File: src/rtl/rgb_pkg.sv
// Shared types and constants for the RGB PWM output path.
// Colour constants are full-scale (8'hFF) duty triples at the default resolution.
package rgb_pkg;

    localparam int DEFAULT_PWM_BITS = 8;

    typedef struct packed {
        logic [DEFAULT_PWM_BITS-1:0] r;
        logic [DEFAULT_PWM_BITS-1:0] g;
        logic [DEFAULT_PWM_BITS-1:0] b;
    } rgb_duty_t;

    localparam rgb_duty_t RED     = '{r: 8'hFF, g: 8'h00, b: 8'h00};
    localparam rgb_duty_t YELLOW  = '{r: 8'hFF, g: 8'hFF, b: 8'h00};
    localparam rgb_duty_t GREEN   = '{r: 8'h00, g: 8'hFF, b: 8'h00};
    localparam rgb_duty_t CYAN    = '{r: 8'h00, g: 8'hFF, b: 8'hFF};
    localparam rgb_duty_t BLUE    = '{r: 8'h00, g: 8'h00, b: 8'hFF};
    localparam rgb_duty_t MAGENTA = '{r: 8'hFF, g: 8'h00, b: 8'hFF};
    localparam rgb_duty_t OFF     = '{r: 8'h00, g: 8'h00, b: 8'h00};

    // Clocks per PWM step, never less than one.
    function automatic int calc_prescale(input int clk_freq, input int pwm_freq, input int pwm_bits);
        int p;
        p = clk_freq / (pwm_freq * (1 << pwm_bits));
        return (p < 1) ? 1 : p;
    endfunction

endpackage

File: src/rtl/rgb_pwm_driver_timebase.sv
// pwm_timebase: prescaler plus PWM period counter.
// step pulses once every PRESCALE clocks; wrap marks the last clock of a period.
module pwm_timebase #(
    parameter int PRESCALE = 4,
    parameter int PWM_BITS = 8
) (
    input  logic                clk,
    input  logic                rst_n,
    output logic [PWM_BITS-1:0] pwm_cnt,
    output logic                step,
    output logic                wrap
);

    localparam int PRE_W = (PRESCALE > 1) ? $clog2(PRESCALE) : 1;
    localparam logic [PRE_W-1:0]    PRE_MAX = PRE_W'(PRESCALE - 1);
    localparam logic [PWM_BITS-1:0] CNT_MAX = '1;

    logic [PRE_W-1:0] pre_cnt;

    assign step = (pre_cnt == PRE_MAX);
    assign wrap = step && (pwm_cnt == CNT_MAX);

    // Prescaler and period counter; the period counter wraps naturally at 2**PWM_BITS.
    always_ff @(posedge clk) begin
        if (!rst_n) begin
            pre_cnt <= '0;
            pwm_cnt <= '0;
        end else if (step) begin
            pre_cnt <= '0;
            pwm_cnt <= pwm_cnt + 1'b1;
        end else begin
            pre_cnt <= pre_cnt + 1'b1;
        end
    end

endmodule

File: src/rtl/rgb_pwm_driver.sv
// rgb_pwm_driver: three-channel synchronous PWM with a double-buffered duty triple.
// New duties land in a shadow buffer and are copied to the active set only at a
// period boundary, so every period on the pins is a complete, consistent one.
// Build option RGB_PWM_ACTIVE_LOW_EN inverts the pins for common-anode LEDs.
module rgb_pwm_driver
    import rgb_pkg::*;
#(
    parameter int CLK_FREQ = 12000000,
    parameter int PWM_FREQ = 2000,
    parameter int PWM_BITS = DEFAULT_PWM_BITS
) (
    input  logic                clk,
    input  logic                rst_n,
    input  logic [PWM_BITS-1:0] duty_r,
    input  logic [PWM_BITS-1:0] duty_g,
    input  logic [PWM_BITS-1:0] duty_b,
    input  logic                duty_valid,
    output logic                duty_ready,
    output logic                period_start,
    output logic                red,
    output logic                green,
    output logic                blue
);

    localparam int PRESCALE = calc_prescale(CLK_FREQ, PWM_FREQ, PWM_BITS);

    typedef struct packed {
        logic [PWM_BITS-1:0] r;
        logic [PWM_BITS-1:0] g;
        logic [PWM_BITS-1:0] b;
    } duty_t;

    logic [PWM_BITS-1:0] pwm_cnt;
    logic                step;
    logic                wrap;
    duty_t               shadow;
    duty_t               active;
    logic                pending;
    logic                led_r;
    logic                led_g;
    logic                led_b;

    pwm_timebase #(
        .PRESCALE (PRESCALE),
        .PWM_BITS (PWM_BITS)
    ) u_timebase (
        .clk     (clk),
        .rst_n   (rst_n),
        .pwm_cnt (pwm_cnt),
        .step    (step),
        .wrap    (wrap)
    );

    assign duty_ready = !pending;

    // Double buffer: apply at the period boundary, otherwise accept into shadow.
    // Apply needs pending=1 and accept needs pending=0, so they never collide;
    // an accept on the wrap cycle waits for the following boundary.
    always_ff @(posedge clk) begin
        if (!rst_n) begin
            shadow  <= '0;
            active  <= '0;
            pending <= 1'b0;
        end else if (wrap && pending) begin
            active  <= shadow;
            pending <= 1'b0;
        end else if (duty_valid && !pending) begin
            shadow  <= '{r: duty_r, g: duty_g, b: duty_b};
            pending <= 1'b1;
        end else begin
            pending <= pending;
        end
    end

    // Registered period strobe and channel comparators (one clock behind the counter).
    always_ff @(posedge clk) begin
        if (!rst_n) begin
            period_start <= 1'b0;
            led_r        <= 1'b0;
            led_g        <= 1'b0;
            led_b        <= 1'b0;
        end else begin
            period_start <= wrap;
            led_r        <= (pwm_cnt < active.r);
            led_g        <= (pwm_cnt < active.g);
            led_b        <= (pwm_cnt < active.b);
        end
    end

`ifdef RGB_PWM_ACTIVE_LOW_EN
    assign red   = ~led_r;
    assign green = ~led_g;
    assign blue  = ~led_b;
`else
    assign red   = led_r;
    assign green = led_g;
    assign blue  = led_b;
`endif

    // step is consumed only inside the timebase's wrap term here.
    logic unused_step;
    assign unused_step = step;

endmodule

File: config.mk
export PLATFORM = ihp-sg13g2
export DESIGN_NAME = rgb_pwm_driver
export DESIGN_NICKNAME = d
export VERILOG_FILES = /design/src/rtl/rgb_pkg.sv /design/src/rtl/rgb_pwm_driver_timebase.sv /design/src/rtl/rgb_pwm_driver.sv
export SDC_FILE = /design/constraint.sdc
export NUM_CORES = 1
export LEC_CHECK = 0
export BUFFER_PORTS_ARGS = -buffer_cell sg13g2_buf_2
export CELL_PAD_IN_SITES_DETAIL_PLACEMENT = 1
export CELL_PAD_IN_SITES_GLOBAL_PLACEMENT = 2
export CORE_MARGIN = 18
export CORE_UTILIZATION = 42
export DETAILED_ROUTE_END_ITERATION = 7
export GPL_TIMING_DRIVEN = 0
export PLACE_DENSITY_LB_ADDON = 0.1
export SLEW_MARGIN = 20
export SYNTH_ARGS = -nofsm -noshare
export SYNTH_HDL_FRONTEND = slang
export SYNTH_SLANG_ARGS = --single-unit
File: constraint.sdc
create_clock -name clk -period 1.9 [get_ports clk]
set_clock_uncertainty 0.15 [all_clocks]
set_input_delay 0.475 -clock clk [delete_from_list [all_inputs] [get_ports clk]]
set_output_delay 0.475 -clock clk [all_outputs]
set_load 0.02 [all_outputs]
==> results of run 1 <==
-- area by class of cell --
| cell class | instances | area share (%) |
|---|---|---|
| Buffer | 17 | 2.94 |
| Multi-Input combinational cell | 212 | 33.6 |
| Clock inverter | 14 | 1.04 |
| Sequential cell | 66 | 44.0 |
| Inverter | 11 | 0.814 |
| Clock buffer | 17 | 5.33 |
| Timing Repair Buffer | 47 | 5.72 |
| Tie cell | 66 | 6.51 |
-- stage by stage --
stage                     worst slack (ns)  power, W  std cells  hold WS (ns)
after detailed placement            -0.246   0.00208        416         0.167
after global routing               0.00162   0.00324        450         0.179
after floorplan                      0.267   0.00203        372         0.134
after CTS                           0.0166   0.00316        450         0.183
after global placement              0.0678   0.00207        402         0.160
final                                0.148   0.00313        450         0.171
-- layout by cell type (no fill, tap or decap), types with 5 or more instances in the layout --
cell	n
dfrbpq_1	64
o21ai_1	13
mux2_1	48
nor2b_1	12
buf_1	28
nor2_1	8
tiehi	66
nand2_1	11
nand3_1	6
nand2b_1	17
and2_1	58
buf_8	18
buf_2	31
a221oi_1	8
inv_1	25
xnor2_1	8
or2_1	5
-- worst min-delay path: stages (launching register included) --
cell	delay, ns
dfrbpq_1	0.19
nand3_1	0.05
nand2b_1	0.05
-- state kept, by name, summed over array words and instances, names as in the netlist --
name                cells
u_timebase.pre_cnt      5
shadow                 24
pending                 1
active                 24
blue                    1
period_start            1
red                     1
green                   1
u_timebase.pwm_cnt      8
-- final timing paths --
| check | start | endpoint | cells past startpoint | slack [ns] |
|---|---|---|---|---|
| worst max-delay path | u_timebase.pre_cnt[3]$_SDFF_PP0_ | active[19]$_SDFFE_PN0P_ | 10 | 0.15 |
| worst min-delay path | active[7]$_SDFFE_PN0P_ | blue$_SDFF_PN0_ | 2 | 0.17 |
| worst max register to register | u_timebase.pre_cnt[3]$_SDFF_PP0_ | active[19]$_SDFFE_PN0P_ | 10 | 0.15 |
| worst min register to register | active[7]$_SDFFE_PN0P_ | blue$_SDFF_PN0_ | 2 | 0.17 |
-- power by group through the flow --
stage / sequential [W] / combinational (W) / clock (W)
after global routing: 0.00194 / 0.000142 / 0.00116
after CTS: 0.00194 / 0.000126 / 0.00110
final: 0.00194 / 0.000125 / 0.00107
after detailed placement: 0.00196 / 0.000124 / 0
after floorplan: 0.00195 / 0.0000836 / 0
after global placement: 0.00196 / 0.000114 / 0
-- metal layers --
metal | vias up | GRT usage [%]
Metal2 | 985 | 16.7
Metal5 | - | 0
Metal4 | 0 | 0
Metal1 | 1299 | -
Metal3 | 11 | 9.99
-- what timing repair did --
item                                    4_1_cts  5_1_grt
endpoints found under the setup margin       16       16
pin swaps                                     2        2
resized for setup                             4        4
hold buffers                                  0        0
setup buffers                                 3        0
gates cloned                                  0        0
-- kinds of logic (layout without fill, tap and decap cells) --
logic type / Yosys count / count (layout) / share of synthesized area [%]
muxes: 48 / 48 / 14.5
DFF: 66 / 66 / 54.0
AOI/OAI and AO/OA: 26 / 26 / 4.75
buffers and inverters: 28 / 106 / 4.60
and+or+nand+nor: 127 / 127 / 19.3
xor gates and xnor gates: 11 / 11 / 2.67
other: 1 / 66 / 0.121
==> flow_summary.yaml, run 1 <==
run_status:
  outcome: "finished with violations"
  failed_checks: "max-fanout violations"
setup_path:
  cp_data_arrival_time_ns: 1.83
  timing.critical_path.slowest_cell_delay_ns: 0.20
  crit_path_max_fanout: 8
  critical_path_buf_inv_count: 3
  crit_type: "reg2reg"
  worst_setup_path_start_kind: "flip-flop"
  crit_path_end_kind: "flip-flop"
  critPathMostFrequentCell: "and4_1"
  critPathSlowestCell: "dfrbpq_2"
  cp_top_family: "simple AND/OR/NAND/NOR gates"
  crit_chain: "nand2b_2 > nor3_2 > and3_2 > and4_1 > and4_1 > buf_8 > buf_16 > buf_4 > mux2_1 > and2_1"
  worst_ep_required_time_ns: 1.97
routing:
  highest_metal_layer_with_signal_wires: "Metal4"
  dr.pass1.iters: 6
  finalWirelength_um: 10600
  route.antenna.remaining_nets: 0
  wl_per_cell_um: 23.5
  avgViaCountPerCell: 5.10
  metal3RoutedLength_um: 4440
  first_iter_violations: 80
  metal4RoutedLength_um: 62
  metal2_length_um: 6050
  drc_errors: 0
  via_count: 2295
synth:
  synthDominantCellAreaShare_pct: 54.0
  post-synth-top-area-cell: "dfrbpq_1"
  synthesized_cell_area_um2: 5990
  largest_cells_by_area_after_synthesis: "dfrbpq_1 (54%), mux2_1 (15%), and2_1 (8.8%)"
  synth-seq-cells: 66
  yosys.cell_count.top_type: "dfrbpq_1"
  yosys-top-cells-count: "dfrbpq_1 (66), and2_1 (58), mux2_1 (48)"
  synth.yosys.warnings: 1
  synth_cell_type_count: 28
  sequential_cell_area_fraction_in_the_yosys_report_pct: 54.0
  synth_cells: 307
  synth-main-ff-cell: "dfrbpq_1"
  syn_avg_cell_area_um2: 19.5
floorplan:
  die-width_um: 155
  floorplan.io_pins: 32
  floorplan.initialDensity_pct: 42.9
  coreArea_um2: 13900
  die_area_um2: 24200
  tap_cells: 0
  die-height_um: 155
  rows: 31
cts:
  clock_buffer_count_from_cts: 17
  cts-root-to-sink-buffers: 2
  cts.sink_count: 66
  worst_setup_hold_path_clk_slew_ns: 0.03
  clock_network_latency_to_the_later_pin_of_the_worst_skew_pair_ns: 0.34
  cts_htree_levels: 4
  tritoncts_clock_tree: "done"
  cts.root.buffer_cell: "buf_4"
timing:
  timing.final.max_slew_violations: 0
  min_period_ns: 1.75
  finalSetupTns_ns: 0
  setup_violations: 0
  maxSlewHeadroom_pct: 89.3
  tightestPinTransition_ns: 0.268
  final-hold-violation-count: 0
  max_fanout_violation_count: 1
  timing.final.crit_share_pct: 92.2
  rsz_0062_raised_after_global_routing: "no"
  fmax_mhz: 571
power:
  clock_power_share_pct: 34.2
  max-vdd-ir-drop_mv: 10.6
  switchingPower_w: 0.000488
  p_per_area_nw_per_um2: 426
  power.share.sequential_pct: 61.9
  switching_share_pct: 15.6
  comb_power_share_pct: 4.0
  power.static_leakage_nw: 415
  intPower_w: 0.00264
grt:
  grt_start_max_net_pins: 17
  grt_pass1_vias: 2577
  grt_util_all_layers_pct: 6.49
  antenna_found_initial: 0
  global_route_wire_length_before_repair_um: 17100
  gr-total-overflow: 0
layout:
  fin_area_um2: 7350
  layout.nets: 465
  area_of_the_multi_input_gates_um2: 2470
  final_layout_size_suffix_gt1_share_pct: 13.1
  num_antenna_cells: 0
  ff_latch_area_um2: 3240
  post-route-util_pct: 52.7
  syn_to_final_growth_pct: 22.8
  fillers: 902
run:
  timing.max_cap.violations: 0
worst_hold_path:
  worstHoldPathType: "reg2reg"
placement:
  gp_congestion: 0.454
  detailed_place.area_um2: 6830
  detailed_place_hpwl_um: 8140
  place.port_buffers: 30
(Power assumes the default switching activity.)
==> inputs of run 2 (changes only) <==
Settings changed: ABC_AREA set to 1, CORE_UTILIZATION 42 to 38.
==> run 2 against run 1 <==
The flow still finishes with violations (max-fanout violations). Maximum frequency grew 4.0%. Final area decreased by 0.52%. Synthesized area shrank 1.5%. Worst hold slack lost 0.031 ns. Combinational power increased by 6%. Count of clock-buffer cells in the layout did not move. Register-to-register slack improved by 0.07 ns. Global-route usage down 0.071 points. Sequential share of layout area up 0.18 points. Sequential cell count unchanged. Cell count grew 25%. Total power rose by 0.64%. Critical path type unchanged.
==> flow_summary.yaml, run 2 <==
run_status:
  outcome: "finished with violations"
  failed_checks: "max-fanout violations"
timing:
  final-hold-violation-count: 0
  rsz_0062_raised_after_global_routing: "no"
  timing.final.crit_share_pct: 88.6
  setup_violations: 0
  maxSlewHeadroom_pct: 91.2
  fmax_mhz: 594
  timing.final.max_slew_violations: 0
  min_period_ns: 1.68
  tightestPinTransition_ns: 0.221
  finalSetupTns_ns: 0
  max_fanout_violation_count: 1
cts:
  cts.sink_count: 66
  clock_buffer_count_from_cts: 17
  worst_setup_hold_path_clk_slew_ns: 0.03
  cts_htree_levels: 4
  cts-root-to-sink-buffers: 2
  tritoncts_clock_tree: "done"
  cts.root.buffer_cell: "buf_4"
  clock_network_latency_to_the_later_pin_of_the_worst_skew_pair_ns: 0.34
floorplan:
  die_area_um2: 25800
  rows: 32
  coreArea_um2: 15000
  floorplan.initialDensity_pct: 39.2
  floorplan.io_pins: 32
  die-width_um: 161
  die-height_um: 161
  tap_cells: 0
setup_path:
  worst_ep_required_time_ns: 1.96
  reg2reg_depth: 13
  cp_data_arrival_time_ns: 1.75
  crit_path_max_fanout: 8
  r2r_end: "active[19]$_SDFFE_PN0P_"
  rrSetupSlack_ns: 0.22
  worst_setup_path_start_kind: "flip-flop"
  critical_path.reg2reg.startpoint: "u_timebase.pwm_cnt[0]$_SDFFE_PN0P_"
  crit_path_end_kind: "flip-flop"
  crit_type: "reg2reg"
synth:
  sequential_cell_area_fraction_in_the_yosys_report_pct: 54.8
  synth.yosys.warnings: 1
  synth-seq-cells: 66
  synthesized_cell_area_um2: 5900
  post-synth-top-area-cell: "dfrbpq_1"
  synthDominantCellAreaShare_pct: 54.8
  syn_avg_cell_area_um2: 14.3
  synth_cell_type_count: 18
  largest_cells_by_area_after_synthesis: "dfrbpq_1 (55%), nor2_1 (8.6%), inv_1 (7.3%)"
  yosys.cell_count.top_type: "inv_1"
  synth_cells: 413
  yosys-top-cells-count: "inv_1 (79), nor2_1 (70), dfrbpq_1 (66)"
  synth-main-ff-cell: "dfrbpq_1"
power:
  p_per_area_nw_per_um2: 431
  max-vdd-ir-drop_mv: 5.58
  power.static_leakage_nw: 452
  total_power_w: 0.00315
routing:
  drc_errors: 0
  first_iter_violations: 90
  finalWirelength_um: 11400
  route.antenna.remaining_nets: 0
  dr.pass1.iters: 4
  wl_per_cell_um: 20.3
  via_count: 2738
  avgViaCountPerCell: 4.85
layout:
  final_cell_mix: "inv_1 (93), nor2_1 (70), dfrbpq_1 (66), tiehi (66), nand2_1 (57)"
  layout.nets: 579
  layout.cells.most_common: "inv_1"
  final_layout_size_suffix_gt1_share_pct: 10.5
  top_regs: "active x24, shadow x24, u_timebase.pwm_cnt x8"
  ff_latch_area_um2: 3230
  syn_to_final_growth_pct: 23.9
  fin_area_um2: 7320
  num_antenna_cells: 0
  fillers: 1108
  area_of_the_multi_input_gates_um2: 2050
placement:
  detailed_place_hpwl_um: 9070
  detailed_place.area_um2: 6780
  gp_congestion: 0.471
  place.port_buffers: 30
grt:
  gr-total-overflow: 0
  grt_start_max_net_pins: 17
  grt_pass1_vias: 3102
  global_route_wire_length_before_repair_um: 18600
  grt_util_all_layers_pct: 6.42
  antenna_found_initial: 0
run:
  timing.max_cap.violations: 0
worst_hold_path:
  hold_start: "u_timebase.pre_cnt[0]$_SDFF_PP0_"
  worstHoldPathType: "reg2reg"
  min_path_cells: 1
  hold_path_end: "u_timebase.pre_cnt[0]$_SDFF_PP0_"
-- run 2: worst max-delay path, cell delays in order, from the launching register on --
cell      delay (ns)
dfrbpq_1        0.24
nand3_1         0.11
nor2_1          0.09
nand2_2         0.08
nor2_2          0.10
nand2_2         0.08
nor2_2          0.08
buf_8           0.10
inv_2           0.04
nor2_2          0.15
buf_8           0.12
buf_2           0.12
nor2_1          0.05
nor2_1          0.06
-- run 2: worst max-delay path by stage --
stage	from	to	slack, ns
final	u_timebase.pwm_cnt[0]$_SDFFE_PN0P_	active[19]$_SDFFE_PN0P_	0.22
after global routing	u_timebase.pwm_cnt[0]$_SDFFE_PN0P_	active[19]$_SDFFE_PN0P_	0.03
after CTS	u_timebase.pwm_cnt[0]$_SDFFE_PN0P_	active[19]$_SDFFE_PN0P_	0.01
after detailed placement	u_timebase.pwm_cnt[0]$_SDFFE_PN0P_	active[19]$_SDFFE_PN0P_	0.03
after global placement	u_timebase.pwm_cnt[0]$_SDFFE_PN0P_	active[15]$_SDFFE_PN0P_	0.24
after floorplan	u_timebase.pwm_cnt[2]$_SDFFE_PN0P_	active[17]$_SDFFE_PN0P_	0.53
-- run 2: metal layers --
metal	global-route usage [%]	routed length (um)
Metal4	0.0176	104
Metal2	16.3	6470
Metal3	10.1	4860
Metal5	0	0
-- run 2: per-stage QoR --
| step | util, % | hold WS, ns | instances | setup WS (ns) |
|---|---|---|---|---|
| after global placement | 44.2 | 0.128 | 508 | 0.238 |
| after CTS | 48.2 | 0.136 | 557 | 0.0110 |
| after floorplan | - | 0.109 | 478 | 0.533 |
| after global routing | 48.6 | 0.127 | 564 | 0.0276 |
| after detailed placement | 45.1 | 0.134 | 526 | 0.0304 |
| final | 48.6 | 0.139 | 564 | 0.216 |
-- run 2: repair_timing --
item	in CTS	in global routing
setup buffers	0	7
hold buffers	0	0
endpoints found under the setup margin	0	17
resized for setup	0	2
-- run 2: area by class of cell --
class	instances	share of cell area, %
Clock inverter	14	1.04
Buffer	19	2.33
Timing Repair Buffer	55	6.47
Clock buffer	17	5.36
Inverter	80	5.98
Tie cell	66	6.55
Sequential cell	66	44.2
Multi-Input combinational cell	247	28.1
-- run 2: cells by family after synthesis --
logic type	share of synthesized area, %
AOI/OAI and AO/OA	11.2
buffers and inverters	10.3
DFF	54.8
other	0.123
and+or+nand+nor	23.6
-- run 2: power breakdown --
part / switching, W / internal, W
sequential: 0.0000144 / 0.00193
clock: 0.000419 / 0.000657
combinational: 0.0000869 / 0.0000455
total: 0.000520 / 0.00263
==> inputs of run 3 (changes only) <==
Settings changed: CAP_MARGIN set to 20, CORE_UTILIZATION 38 to 39, CTS_BUF_LIST set to sg13g2_buf_4, SLEW_MARGIN 20 to 30.
==> run 3 against run 2 <==
The run still ends with max-fanout violations unresolved. Critical path depth fell by 1. Largest power group unchanged. Register-to-register slack hardly changed. Utilization down 0.35 points.
==> flow_summary.yaml, run 3 (synthesis gave the netlist of run 2 again) <==
run_status:
  outcome: "finished with violations"
  failed_checks: "max-fanout violations"
floorplan:
  floorplan.io_pins: 32
  tap_cells: 0
  floorplan.initialDensity_pct: 39.9
  die-height_um: 159
  die-width_um: 159
  die_area_um2: 25300
  rows: 32
  coreArea_um2: 14800
setup_path:
  cp_data_arrival_time_ns: 1.71
  critPathSlowestCell: "dfrbpq_1"
  critical_path_buf_inv_count: 3
  worst_ep_required_time_ns: 1.92
  cp_top_family: "simple AND/OR/NAND/NOR gates"
  worst_setup_path_start_kind: "flip-flop"
  r2r_end: "active[12]$_SDFFE_PN0P_"
  rrSetupSlack_ns: 0.22
  crit_chain: "nand3_1 > nor2_1 > nand2_2 > nor2_2 > nand2_2 > nor2_2 > buf_8 > buf_1 > buf_1 > nand3_1 > nand2_1 > nor2_1"
  reg2reg_depth: 12
  critical_path.reg2reg.startpoint: "u_timebase.pwm_cnt[2]$_SDFFE_PN0P_"
  crit_path_max_fanout: 8
  crit_type: "reg2reg"
  crit_path_end_kind: "flip-flop"
  timing.critical_path.slowest_cell_delay_ns: 0.24
grt:
  grt_util_all_layers_pct: 6.61
  grt_start_max_net_pins: 17
  antenna_found_initial: 0
  gr-total-overflow: 0
  global_route_wire_length_before_repair_um: 19300
  grt_pass1_vias: 3099
layout:
  area_of_the_multi_input_gates_um2: 2050
  final_cell_mix: "inv_1 (93), nor2_1 (70), dfrbpq_1 (66), tiehi (66), nand2_1 (57)"
  final_layout_size_suffix_gt1_share_pct: 10.7
  fillers: 1106
  post-route-util_pct: 48.3
  num_antenna_cells: 0
  layout.nets: 576
  syn_to_final_growth_pct: 21.1
  ff_latch_area_um2: 3230
  top_regs: "active x24, shadow x24, u_timebase.pwm_cnt x8"
  layout.cells.most_common: "inv_1"
worst_hold_path:
  hold_start: "u_timebase.pre_cnt[0]$_SDFF_PP0_"
  min_path_cells: 1
  hold_path_end: "u_timebase.pre_cnt[0]$_SDFF_PP0_"
  worstHoldPathType: "reg2reg"
power:
  intPower_w: 0.00232
  clock_power_share_pct: 25.7
  max-vdd-ir-drop_mv: 3.68
  power.static_leakage_nw: 443
  switchingPower_w: 0.000471
  switching_share_pct: 16.9
  comb_power_share_pct: 4.7
  power.share.sequential_pct: 69.6
  p_per_area_nw_per_um2: 390
cts:
  hold_bufs_at_cts: 0
  tritoncts_clock_tree: "done"
  worst_setup_hold_path_clk_slew_ns: 0.04
  clock_buffer_count_from_cts: 17
  cts.root.buffer_cell: "buf_4"
  cts.sink_count: 66
  cts_htree_levels: 4
  cts-root-to-sink-buffers: 2
  clock_network_latency_to_the_later_pin_of_the_worst_skew_pair_ns: 0.28
timing:
  fmax_mhz: 593
  setup_violations: 0
  maxSlewHeadroom_pct: 91.4
  finalSetupTns_ns: 0
  max_fanout_violation_count: 1
  rsz_0062_raised_after_global_routing: "no"
  tightestPinTransition_ns: 0.215
  final-hold-violation-count: 0
  min_period_ns: 1.68
  timing.final.max_slew_violations: 0
  timing.final.crit_share_pct: 88.7
routing:
  first_iter_violations: 76
  wl_per_cell_um: 20.4
  dr.pass1.iters: 4
  finalWirelength_um: 11500
  avgViaCountPerCell: 4.96
  via_count: 2783
  drc_errors: 0
  route.antenna.remaining_nets: 0
placement:
  place.port_buffers: 30
  detailed_place_hpwl_um: 9020
  gp_congestion: 0.471
run:
  timing.max_cap.violations: 0
[run 3: changes by cell type in the layout (fill, tap and decap cells not counted), sizes merged]
cell  change
buf       -3
[run 3: area by class of cell]
class / count / area share, %
buffer: 19 / 2.39
clock buffer: 17 / 3.45
clock inverter: 14 / 1.07
inverter: 80 / 6.12
multi-input combinational: 247 / 28.7
sequential: 66 / 45.2
tie: 66 / 6.70
timing repair buffer: 52 / 6.34
[run 3: how the worst max path moves through the flow]
| stage | from | to | slack (ns) | depth (start not counted) |
|---|---|---|---|---|
| 6_report | u_timebase.pwm_cnt[2]$_SDFFE_PN0P_ | active[12]$_SDFFE_PN0P_ | 0.22 | 12 |
| 5_1_grt | u_timebase.pwm_cnt[3]$_SDFFE_PN0P_ | active[12]$_SDFFE_PN0P_ | 0.02 | 12 |
| 3_5_place_dp | u_timebase.pwm_cnt[3]$_SDFFE_PN0P_ | active[22]$_SDFFE_PN0P_ | 0.02 | 12 |
| 3_3_place_gp | u_timebase.pwm_cnt[0]$_SDFFE_PN0P_ | active[20]$_SDFFE_PN0P_ | 0.24 | 11 |
| 4_1_cts | u_timebase.pwm_cnt[3]$_SDFFE_PN0P_ | active[16]$_SDFFE_PN0P_ | 0.08 | 12 |
| 2_1_floorplan | u_timebase.pwm_cnt[2]$_SDFFE_PN0P_ | active[17]$_SDFFE_PN0P_ | 0.53 | 11 |
[run 3: power groups by stage]
stage / Combinational [W] / Clock (W) / Sequential (W)
after floorplan: 0.0000800 / 0 / 0.00196
after global placement: 0.000119 / 0 / 0.00196
after detailed placement: 0.000132 / 0 / 0.00196
after CTS: 0.000133 / 0.000745 / 0.00194
after global routing: 0.000156 / 0.000803 / 0.00194
final: 0.000132 / 0.000717 / 0.00194
[run 3: what timing repair did]
| item | CTS | global route |
|---|---|---|
| gates cloned | 0 | 0 |
| endpoints found under the setup margin | 2 | 16 |
| endpoints found under the hold margin | 0 | 0 |
| pin swaps | 1 | 1 |
| resized for setup | 0 | 3 |
| setup buffers | 1 | 3 |
[run 3: routing by layer]
| metal | vias up | GRT usage, % | wire (um) | share of wire [%] |
|---|---|---|---|---|
| Metal2 | 1207 | 17.2 | 6610 | 58 |
| Metal5 | - | 0 | 0 | 0 |
| Metal4 | 0 | 0 | 34 | 0.30 |
| Metal1 | 1563 | - | - | - |
| Metal3 | 13 | 10.1 | 4820 | 42 |
[run 3: metrics by stage]
step | instance area [um^2] | hold WS, ns | power [W] | setup slack [ns] | instances
2_1_floorplan | 6370 | 0.109 | 0.00204 | 0.533 | 478
4_1_cts | 7120 | 0.152 | 0.00282 | 0.0798 | 558
3_5_place_dp | 6780 | 0.140 | 0.00210 | 0.0218 | 526
6_report | 7150 | 0.150 | 0.00279 | 0.215 | 561
3_3_place_gp | 6650 | 0.127 | 0.00208 | 0.241 | 508
5_1_grt | 7150 | 0.165 | 0.00290 | 0.0169 | 561
